`src/rtl/axis_broadcast_mask.sv`:
```
// AXI4-Stream 1-to-F broadcast with a per-packet destination mask.
// Each output owns a one-beat register slice; empty-mask packets are dropped.
module axis_broadcast_mask #(
  parameter int F  = 4,
  parameter int N  = 8,
  parameter int U  = 1,
  parameter int I  = 1,
  parameter int D  = 1,
  parameter int CW = 16
) (
  input  logic             aclk,
  input  logic             areset,
  input  logic [F-1:0]     en,
  input  logic             s_tvalid,
  output logic             s_tready,
  input  logic [8*N-1:0]   s_tdata,
  input  logic [N-1:0]     s_tstrb,
  input  logic [N-1:0]     s_tkeep,
  input  logic             s_tlast,
  input  logic [U-1:0]     s_tuser,
  input  logic [I-1:0]     s_tid,
  input  logic [D-1:0]     s_tdest,
  input  logic [F-1:0]     s_tmask,
  output logic [F-1:0]     m_tvalid,
  input  logic [F-1:0]     m_tready,
  output logic [F*8*N-1:0] m_tdata,
  output logic [F*N-1:0]   m_tstrb,
  output logic [F*N-1:0]   m_tkeep,
  output logic [F-1:0]     m_tlast,
  output logic [F*U-1:0]   m_tuser,
  output logic [F*I-1:0]   m_tid,
  output logic [F*D-1:0]   m_tdest,
  output logic [CW-1:0]    drop_count
);

  logic [F-1:0]     vld_q, vld_d;
  logic             sop_q, sop_d;
  logic [F-1:0]     mask_q, mask_d;
  logic [CW-1:0]    drop_q, drop_d;
  logic [F*8*N-1:0] data_q;
  logic [F*N-1:0]   strb_q, keep_q;
  logic [F-1:0]     last_q;
  logic [F*U-1:0]   user_q;
  logic [F*I-1:0]   id_q;
  logic [F*D-1:0]   dest_q;

  logic [F-1:0] emask;
  logic [F-1:0] free;
  logic         acc;

  assign emask    = sop_q ? (s_tmask & en) : mask_q;
  assign free     = ~vld_q | m_tready;
  assign s_tready = ~areset & (&(free | ~emask));
  assign acc      = s_tvalid & s_tready;

  // Next-state for slot valids, packet tracking and the drop counter
  always_comb begin
    vld_d  = vld_q;
    sop_d  = sop_q;
    mask_d = mask_q;
    drop_d = drop_q;
    for (int j = 0; j < F; j++) begin
      if (acc && emask[j]) vld_d[j] = 1'b1;
      else if (m_tready[j]) vld_d[j] = 1'b0;
    end
    if (acc) begin
      sop_d = s_tlast;
      if (sop_q) begin
        mask_d = emask;
        if (emask == '0 && drop_q != {CW{1'b1}})
          drop_d = drop_q + 1'b1;
      end
    end
  end

  // Control state register with synchronous reset
  always_ff @(posedge aclk) begin
    if (areset) begin
      vld_q  <= '0;
      sop_q  <= 1'b1;
      mask_q <= '0;
      drop_q <= '0;
    end else begin
      vld_q  <= vld_d;
      sop_q  <= sop_d;
      mask_q <= mask_d;
      drop_q <= drop_d;
    end
  end

  // Payload slices load only for outputs selected by the beat's mask
  always_ff @(posedge aclk) begin
    for (int j = 0; j < F; j++) begin
      if (acc && emask[j]) begin
        data_q[j*8*N +: 8*N] <= s_tdata;
        strb_q[j*N +: N]     <= s_tstrb;
        keep_q[j*N +: N]     <= s_tkeep;
        last_q[j]            <= s_tlast;
        user_q[j*U +: U]     <= s_tuser;
        id_q[j*I +: I]       <= s_tid;
        dest_q[j*D +: D]     <= s_tdest;
      end
    end
  end

  assign m_tvalid   = vld_q;
  assign m_tdata    = data_q;
  assign m_tstrb    = strb_q;
  assign m_tkeep    = keep_q;
  assign m_tlast    = last_q;
  assign m_tuser    = user_q;
  assign m_tid      = id_q;
  assign m_tdest    = dest_q;
  assign drop_count = drop_q;

endmodule

```
`config.mk`:
```
export PLATFORM = ihp-sg13g2
export DESIGN_NAME = axis_broadcast_mask
export DESIGN_NICKNAME = d
export VERILOG_FILES = /design/src/rtl/axis_broadcast_mask.sv
export SDC_FILE = /design/constraint.sdc
export NUM_CORES = 1
export LEC_CHECK = 0
export BUFFER_PORTS_ARGS = -buffer_cell sg13g2_buf_2
export CORE_MARGIN = 25
export CORE_UTILIZATION = 50
export CTS_BUF_LIST = sg13g2_buf_4 sg13g2_buf_8 sg13g2_buf_16
export CTS_CLUSTER_SIZE = 8
export DETAILED_ROUTE_END_ITERATION = 10
export PLACE_DENSITY = 0.81
export SLEW_MARGIN = 20
export SYNTH_ARGS = -nofsm -noshare
export SYNTH_HDL_FRONTEND = slang
export SYNTH_SLANG_ARGS = --single-unit
```
`constraint.sdc`:
```
create_clock -name aclk -period 3.7 [get_ports aclk]
set_input_delay 0.74 -clock aclk [delete_from_list [all_inputs] [get_ports aclk]]
set_output_delay 0.74 -clock aclk [all_outputs]
set_load 0.02 [all_outputs]
```
==> results_dict.tcl, run 1 <==
set metrics [dict create \
    status "finished clean" \
    setup_viol_count_final 0 \
    vias 9081 \
    path_common_cell "buf_2" \
    avgRoutedWirePerCell_um 33.9 \
    timing.final.crit_period_ps 2260 \
    tightest_slew_ps 499 \
    htree_levels 3 \
    worst_setup_path_start_kind "primary input" \
    cpMaxStageDelayCell "nor3_2" \
    first_pass_iters 4 \
    clk_latency_ps 320 \
    cp.arrival_ps 1520 \
    ctsRootBufferMaster "buf_8" \
    ys_types 31 \
    syn_inst 875 \
    place_inst 1702 \
    placed_area_um2 32300 \
    synth_largest_area_cell "dfrbpq_1" \
    path_clk_slew_ps 30 \
    slew_violations 0 \
    via_per_inst 5.16 \
    setup.worst_path.end_class "output port" \
    clkSinkCount 361 \
    grt_overflow 0 \
    row_count 60 \
    worst_ep_required_time_ps 2960 \
    hold_violations 0 \
    insertedDiodeCount 0 \
    crit_family "simple AND/OR/NAND/NOR gates" \
    clk_path_buf_depth 3 \
    ios 456 \
    die_h_um 279 \
    coreArea_um2 51800 \
    drv_fanout 0 \
    instances_no_fill 1761 \
    p_total_w 0.0124 \
    synth-seq-cells 361 \
    slew-limit-headroom 0.801 \
    hold_buffers 0 \
    critical_path_class "primary input to output port" \
    dp_hpwl_um 49400 \
    portBuffers 455 \
    n_tap_cell 0 \
    finalWirelength_um 59700 \
    crit_chain "buf_2 > nor2b_1 > a21o_1 > nor3_2 > and2_1 > buf_2" \
    setup-tns-final_ps 0 \
    drv_cap 0 \
    num-nets-final 1858 \
    fp.dieW_um 279 \
    ir_drop_mv 3.59 \
    drive_gt1_frac 0.296 \
    skew_ps 12.2 \
    ff2ff_setup_slack_ps 1660 \
    synth_warnings 1 \
    syn_to_final_growth_pct 32.3 \
    synth-seq-area-share 0.673 \
    fillers 2262 \
    first_global_vias 10100 \
    synthTopCellsByArea "dfrbpq_1, mux2_1, buf_16, buf_8, buf_4" \
    antenna_found_initial 0 \
    grt_max_degree 9 \
    drtIter0Drc 362 \
    rsz0062_at_grt "false" \
    netlist_area_um2 26300 \
    slowest_delay_ps 240 \
    power.density_nw_per_um2 357 \
    cts_tree "done" \
    initial_utilization 0.507 \
    p_leak_nw 1350 \
    netlist.area_leader.share 0.673 \
    syn_area_per_cell_um2 30.0 \
    cts_setup_buffers 0 \
    finalInstanceArea_um2 34800 \
    grt_use_total 0.0974 \
    path_buf_inv 2 \
    cts_inserted_buffers 55 \
    fp.dieArea_um2 78000 \
    fin_crit_sh 0.611 \
    drc 0 \
    fmaxAchievable_mhz 442 \
    critical_path_peak_fanout 7 \
    ctsResizeCount 0 \
    ant_nets 0 \
    place_congestion 0.631 \
    grt_pass1_wl_um 84600 \
    worst_hold_path_type "flip-flop to flip-flop" \
]
[worst reg2reg max path: stages, from the launching register on]
cell	delay (ps)
dfrbpq_1	220
buf_1	180
mux2_1	220
a21oi_2	150
nand4_1	470
buf_2	280
buf_1	220
mux2_1	180
[where the power goes]
part / switching [W] / total, W / internal [W]
Clock: 0.00109 / 0.00319 / 0.00209
Combinational: 0.00125 / 0.00226 / 0.00101
Sequential: 0.000375 / 0.00696 / 0.00658
[cell usage in the layout (no fill, tap or decap), types with 6 or more instances in the layout]
master / instances
tiehi: 361
nand2b_1: 7
mux2_1: 345
nand4_1: 8
buf_1: 61
nor2b_1: 9
nand3_1: 11
xnor2_1: 7
buf_16: 49
and4_1: 8
inv_1: 6
dfrbpq_1: 361
a21oi_1: 15
buf_2: 460
nor2_1: 11
buf_8: 9
[routing by layer]
| metal | global-route usage | vias to the layer above | routed length [µm] |
|---|---|---|---|
| Metal3 | 0.171 | 74 | 29200 |
| Metal1 | - | 4819 | - |
| Metal2 | 0.223 | 4188 | 30000 |
| Metal5 | 0 | - | 0 |
| Metal4 | 0.000776 | 0 | 575 |
[logic make-up (layout without fill, tap and decap cells)]
logic type / count (synthesis) / after routing / synth area share
xor gates and xnor gates: 7 / 7 / 0.00387
AOI/OAI and AO/OA: 23 / 23 / 0.00856
DFF: 361 / 361 / 0.673
muxes: 345 / 345 / 0.238
buffers and inverters: 59 / 585 / 0.0459
other: 1 / 361 / 0.000276
and+or+nand+nor: 79 / 79 / 0.0300
[synthesized netlist by cell type]
cell type and instances:
dfrbpq_1 361, mux2_1 345, a21oi_1 15, buf_4 15, buf_8 13, buf_16 12, nand3_1 11, nor2_1 11
buf_1 9, nor2b_1 9, and4_1 8, nand4_1 8, nand2b_1 7, xnor2_1 7, and2_1 5, buf_2 5
inv_1 5, nor4_1 5, nand2_1 4, and3_1 3, o21ai_1 3, a21o_1 2, a22oi_1 2, nor3_1 2
or3_1 2, a21oi_2 1, nand3b_1 1, nor2b_2 1, nor3_2 1, or2_1 1, tiehi 1
[state kept, by name (all words and copies together) (netlist names)]
signal	flops
drop_count	16
m_tlast	4
m_tuser	4
m_tdest	4
m_tdata	256
m_tvalid	4
m_tkeep	32
sop_q	1
mask_q	4
m_tid	4
m_tstrb	32
[layout make-up]
class                   count  area, µm²  area share
inverters                   5       27.2    0.000783
tie cells                 361       2620      0.0754
repair buffers            521       4620       0.133
clock inverters             1       5.44    0.000157
multi-input cells         454       7380       0.212
flip-flops and latches    361      17700       0.509
clock buffers              58       2430      0.0700
[metrics by stage]
step,hold slack [ps],util,worst slack (ps)
after global placement,302,0.624,1230
final,314,0.671,1440
after detailed placement,309,0.624,1130
after CTS,317,0.671,1450
after global routing,320,0.671,1290
after floorplan,344,-,1660
[final timing paths]
check	from	endpoint	depth (start not counted)
min	m_tdata[20]$_DFFE_PP_	m_tdata[20]$_DFFE_PP_	1
max	m_tready[3]	s_tready	6
min reg2reg	m_tdata[20]$_DFFE_PP_	m_tdata[20]$_DFFE_PP_	1
max reg2reg	sop_q$_SDFFE_PP1P_	m_tdata[88]$_DFFE_PP_	7
(Power assumes the default switching activity.)
==> run 2: changes to the inputs <==
- clock period: 3.7 -> 2.3 ns (I/O delays scaled with it)
==> results_dict.tcl, run 2 (synthesis results as in run 1) <==
set metrics [dict create \
    fp.dieW_um 279 \
    first_pass_iters 4 \
    htree_levels 3 \
    holdWs_ps 313 \
    insertedDiodeCount 0 \
    final_cell_mix "buf_2, dfrbpq_1, tiehi" \
    clk_latency_ps 320 \
    ff2ff_setup_slack_ps 600 \
    drc 0 \
    drv_fanout 0 \
    fillers 2189 \
    wl_metal4_um 884 \
    status "finished clean" \
    via_per_inst 5.17 \
    worst_hold_path_type "flip-flop to flip-flop" \
    grt_pass1_wl_um 86300 \
    timing.final.crit_period_ps 1780 \
    multiInputGateArea_um2 7380 \
    fmaxAchievable_mhz 561 \
    finalWirelength_um 61300 \
    setup-tns-final_ps 0 \
    skew_ps 9.04 \
    grt_max_degree 9 \
    r2r-start "sop_q$_SDFFE_PP1P_" \
    ff_latch_area_um2 17700 \
    worst_ep_required_time_ps 1840 \
    setup.worst_path.end_class "output port" \
    utilization 0.675 \
    slew-limit-headroom 0.856 \
    first_global_vias 10200 \
    syn_to_final_growth_pct 33.0 \
    cts_inserted_buffers 55 \
    n_tap_cell 0 \
    hold_path_end "m_tdata[164]$_DFFE_PP_" \
    drive_gt1_frac 0.304 \
    rsz0062_at_grt "false" \
    p_leak_nw 1350 \
    dr_wl_metal3_um 29900 \
    dp_hpwl_um 50200 \
    vias 9161 \
    worst_setup_path_start_kind "flip-flop" \
    tightest_slew_ps 362 \
    hold-path-cell-count 1 \
    coreArea_um2 51800 \
    drtIter0Drc 448 \
    fin_crit_sh 0.775 \
    clkSinkCount 361 \
    grt_overflow 0 \
    slowest_delay_ps 230 \
    cts_tree "done" \
    ctsResizeCount 0 \
    cts_setup_buffers 0 \
    fin_ws_ps 516 \
    power.density_nw_per_um2 572 \
    fp.dieArea_um2 78000 \
    num-nets-final 1869 \
    cp_num_cells 5 \
    place_congestion 0.628 \
    crit_family "buffers and inverters" \
    clk_path_buf_depth 3 \
    row_count 60 \
    worstHoldStart "m_tdata[164]$_DFFE_PP_" \
    critical_path_class "flip-flop to output port" \
    crit_chain "buf_1 > mux2_1 > a21oi_2 > and2_1 > buf_2" \
    hold_violations 0 \
    antenna_found_initial 0 \
    r2r_cells 8 \
    final_common_cell "buf_2" \
    slew_violations 0 \
    ctsRootBufferMaster "buf_8" \
    setup_viol_count_final 0 \
    portBuffers 455 \
    cp.arrival_ps 1320 \
    die_h_um 279 \
    ir_drop_mv 5.31 \
    ant_nets 0 \
    critical_path_peak_fanout 7 \
    initial_utilization 0.507 \
    path_buf_inv 2 \
    avgRoutedWirePerCell_um 34.6 \
    grt_use_total 0.100 \
    drv_cap 0 \
    largest_reg_flops 256 \
    hold_buffers 0 \
    cpMaxStageDelayCell "dfrbpq_1" \
    ios 456 \
    path_clk_slew_ps 30 \
    wl_metal2_um 30500 \
    r2r_end "m_tkeep[20]$_DFFE_PP_" \
    place_ws_ps 366 \
]
## run 2: how the worst max path moves through the flow
stage | from | to | slack, ps
3_5_place_dp | m_tready[3] | m_tdata[27]$_DFFE_PP_ | 370
2_1_floorplan | m_tready[3] | m_tdata[100]$_DFFE_PP_ | 800
4_1_cts | sop_q$_SDFFE_PP1P_ | s_tready | 490
3_3_place_gp | m_tready[3] | m_tdata[215]$_DFFE_PP_ | 390
5_1_grt | sop_q$_SDFFE_PP1P_ | s_tready | 380
6_report | sop_q$_SDFFE_PP1P_ | s_tready | 520
## run 2: per-stage QoR
stage	total power [W]	instance area, µm²	std cells
global route	0.0206	35000	1772
floorplan	0.0130	28900	1235
finish	0.0200	35000	1772
CTS	0.0201	35000	1772
detailed placement	0.0149	32500	1713
global placement	0.0148	32500	1713
## run 2: layout make-up
class | instances | area share
clock buffer | 58 | 0.0697
clock inverter | 1 | 0.000156
inverter | 5 | 0.000779
multi-input combinational | 454 | 0.211
sequential | 361 | 0.506
tie | 361 | 0.0750
timing repair buffer | 532 | 0.137
## run 2: metal layers
layer   track usage  vias up  share of wire
Metal4            0        0          0.014
Metal2        0.230     4234           0.50
Metal3        0.175       92           0.49
Metal1            -     4835              -
Metal5            0        -              0
## run 2: power breakdown
| group | total [W] | internal, W | switching (W) |
|---|---|---|---|
| Combinational | 0.00367 | 0.00164 | 0.00203 |
| Sequential | 0.0112 | 0.0106 | 0.000606 |
| Clock | 0.00515 | 0.00337 | 0.00178 |
| Total | 0.0200 | 0.0156 | 0.00442 |
==> run 3: changes to the inputs <==
- clock period: 2.3 -> 1.82 ns (I/O delays scaled with it)
==> results_dict.tcl, run 3 (synthesis results as in run 1) <==
set metrics [dict create \
    status "finished clean" \
    initial_utilization 0.507 \
    setup.worst_path.end_class "output port" \
    syn_to_final_growth_pct 33.1 \
    r2r_cells 10 \
    worst_setup_path_start_kind "flip-flop" \
    grtUsagemetal3 0.170 \
    gr-max-usage-layer "Metal2" \
    ff2ff_setup_slack_ps 160 \
    via_per_inst 5.19 \
    skew_ps 8.51 \
    ios 456 \
    drc 0 \
    final_common_cell "buf_2" \
    antenna_found_initial 0 \
    cp-startpoint "sop_q$_SDFFE_PP1P_" \
    fp.dieW_um 279 \
    clkPwrFrac 0.257 \
    cp-endpoint "s_tready" \
    hold_violations 0 \
    worst_hold_path_type "primary input to flip-flop" \
    ctsRootBufferMaster "buf_8" \
    avgRoutedWirePerCell_um 34.1 \
    clk_latency_ps 320 \
    p_sw_w 0.00556 \
    die_h_um 279 \
    fmaxAchievable_mhz 597 \
    grt_overflow 0 \
    drtIter0Drc 387 \
    timing.final.crit_period_ps 1680 \
    grt_use_total 0.0977 \
    cts_inserted_buffers 55 \
    p_seq_frac 0.560 \
    r2r_end "m_tdata[155]$_DFFE_PP_" \
    critical_path_peak_fanout 8 \
    swShare 0.220 \
    ir_drop_mv 9.00 \
    place_congestion 0.632 \
    gr-usage-metal4 0.000499 \
    p_total_w 0.0253 \
    placed_area_um2 32500 \
    drv_fanout 0 \
    slew_violations 0 \
    cpMaxStageDelayCell "dfrbpq_1" \
    clk_path_buf_depth 3 \
    slowest_delay_ps 250 \
    fp.dieArea_um2 78000 \
    cts_tree "done" \
    pwr-share-comb 0.184 \
    cp.arrival_ps 1310 \
    dp_hpwl_um 49600 \
    portBuffers 455 \
    crit_chain "buf_1 > nand3_1 > a21oi_1 > nor3_2 > and2_1 > buf_2" \
    setup_viol_count_final 0 \
    p_leak_nw 1340 \
    r2r-start "sop_q$_SDFFE_PP1P_" \
    finalWirelength_um 60300 \
    largest_reg_flops 256 \
    metal2_usage 0.226 \
    htree_levels 3 \
    insertedDiodeCount 0 \
    worst_ep_required_time_ps 1460 \
    critical_path_class "flip-flop to output port" \
    holdWs_ps 234 \
    worstHoldStart "areset" \
    drv_cap 0 \
    first_global_vias 10000 \
    n_tap_cell 0 \
    first_pass_iters 4 \
    grt_max_degree 9 \
    row_count 60 \
    setup-tns-final_ps 0 \
    final_cell_mix "buf_2, dfrbpq_1, tiehi" \
    slew-limit-headroom 0.854 \
    path_clk_slew_ps 30 \
    clkSinkCount 361 \
    grt_pass1_wl_um 84600 \
    coreArea_um2 51800 \
    rsz0062_at_grt "false" \
    drive_gt1_frac 0.309 \
    tightest_slew_ps 367 \
    intPower_w 0.0197 \
    power.density_nw_per_um2 723 \
    ant_nets 0 \
    fin_crit_sh 0.920 \
    vias 9165 \
    finalInstanceArea_um2 35000 \
    num-nets-final 1864 \
]
[run 3: metrics by stage]
step / cells / util / setup WS [ps]
floorplan: 1235 / - / 413
global placement: 1706 / 0.627 / 93.9
detailed placement: 1706 / 0.627 / 45.9
CTS: 1765 / 0.674 / 140
global route: 1767 / 0.675 / 1.69
finish: 1767 / 0.675 / 145
[run 3: per-layer routing]
metal	routed length (µm)	part of all wire	vias to the layer above
Metal3	29300	0.49	73
Metal4	462	0.0077	0
Metal5	0	0	-
Metal2	30500	0.51	4272
Metal1	-	-	4820
[run 3: worst min-delay path by stage]
stage                                   to  slack, ps  cells past startpoint
2_1_floorplan     m_tvalid[1]$_SDFFE_PP0P_        340                      2
3_3_place_gp      m_tvalid[1]$_SDFFE_PP0P_        300                      2
3_5_place_dp      m_tvalid[1]$_SDFFE_PP0P_        300                      2
4_1_cts        drop_count[15]$_SDFFE_PP0P_        210                      2
5_1_grt        drop_count[15]$_SDFFE_PP0P_        200                      2
6_report       drop_count[15]$_SDFFE_PP0P_        230                      2
[run 3: power by group through the flow]
stage                     combinational [W]  sequential (W)  clock [W]
final                               0.00464          0.0141    0.00648
after detailed placement            0.00463          0.0142          0
after global placement              0.00458          0.0141          0
after CTS                           0.00466          0.0142    0.00654
after floorplan                     0.00126          0.0152          0
after global routing                0.00491          0.0143    0.00680
[run 3: worst max-delay path: cells and delay by family, from the launching register on]
kind            cells  cell delay, ps
buf+inv             2             250
compound gates      1              80
simple gates        3             420
flops               1             250
[run 3: final cells by class]
class	instances	area, µm²
fillers	2253	16900
repair buffers	527	4810
tie cells	361	2620
clock inverters	1	5.44
flip-flops and latches	361	17700
clock buffers	58	2430
inverters	5	27.2
multi-input cells	454	7380
[run 3: timing repair]
item	CTS	global route
setup buffers	0	2
hold buffers	0	0
setup endpoints to repair	0	16
resized for setup	0	1
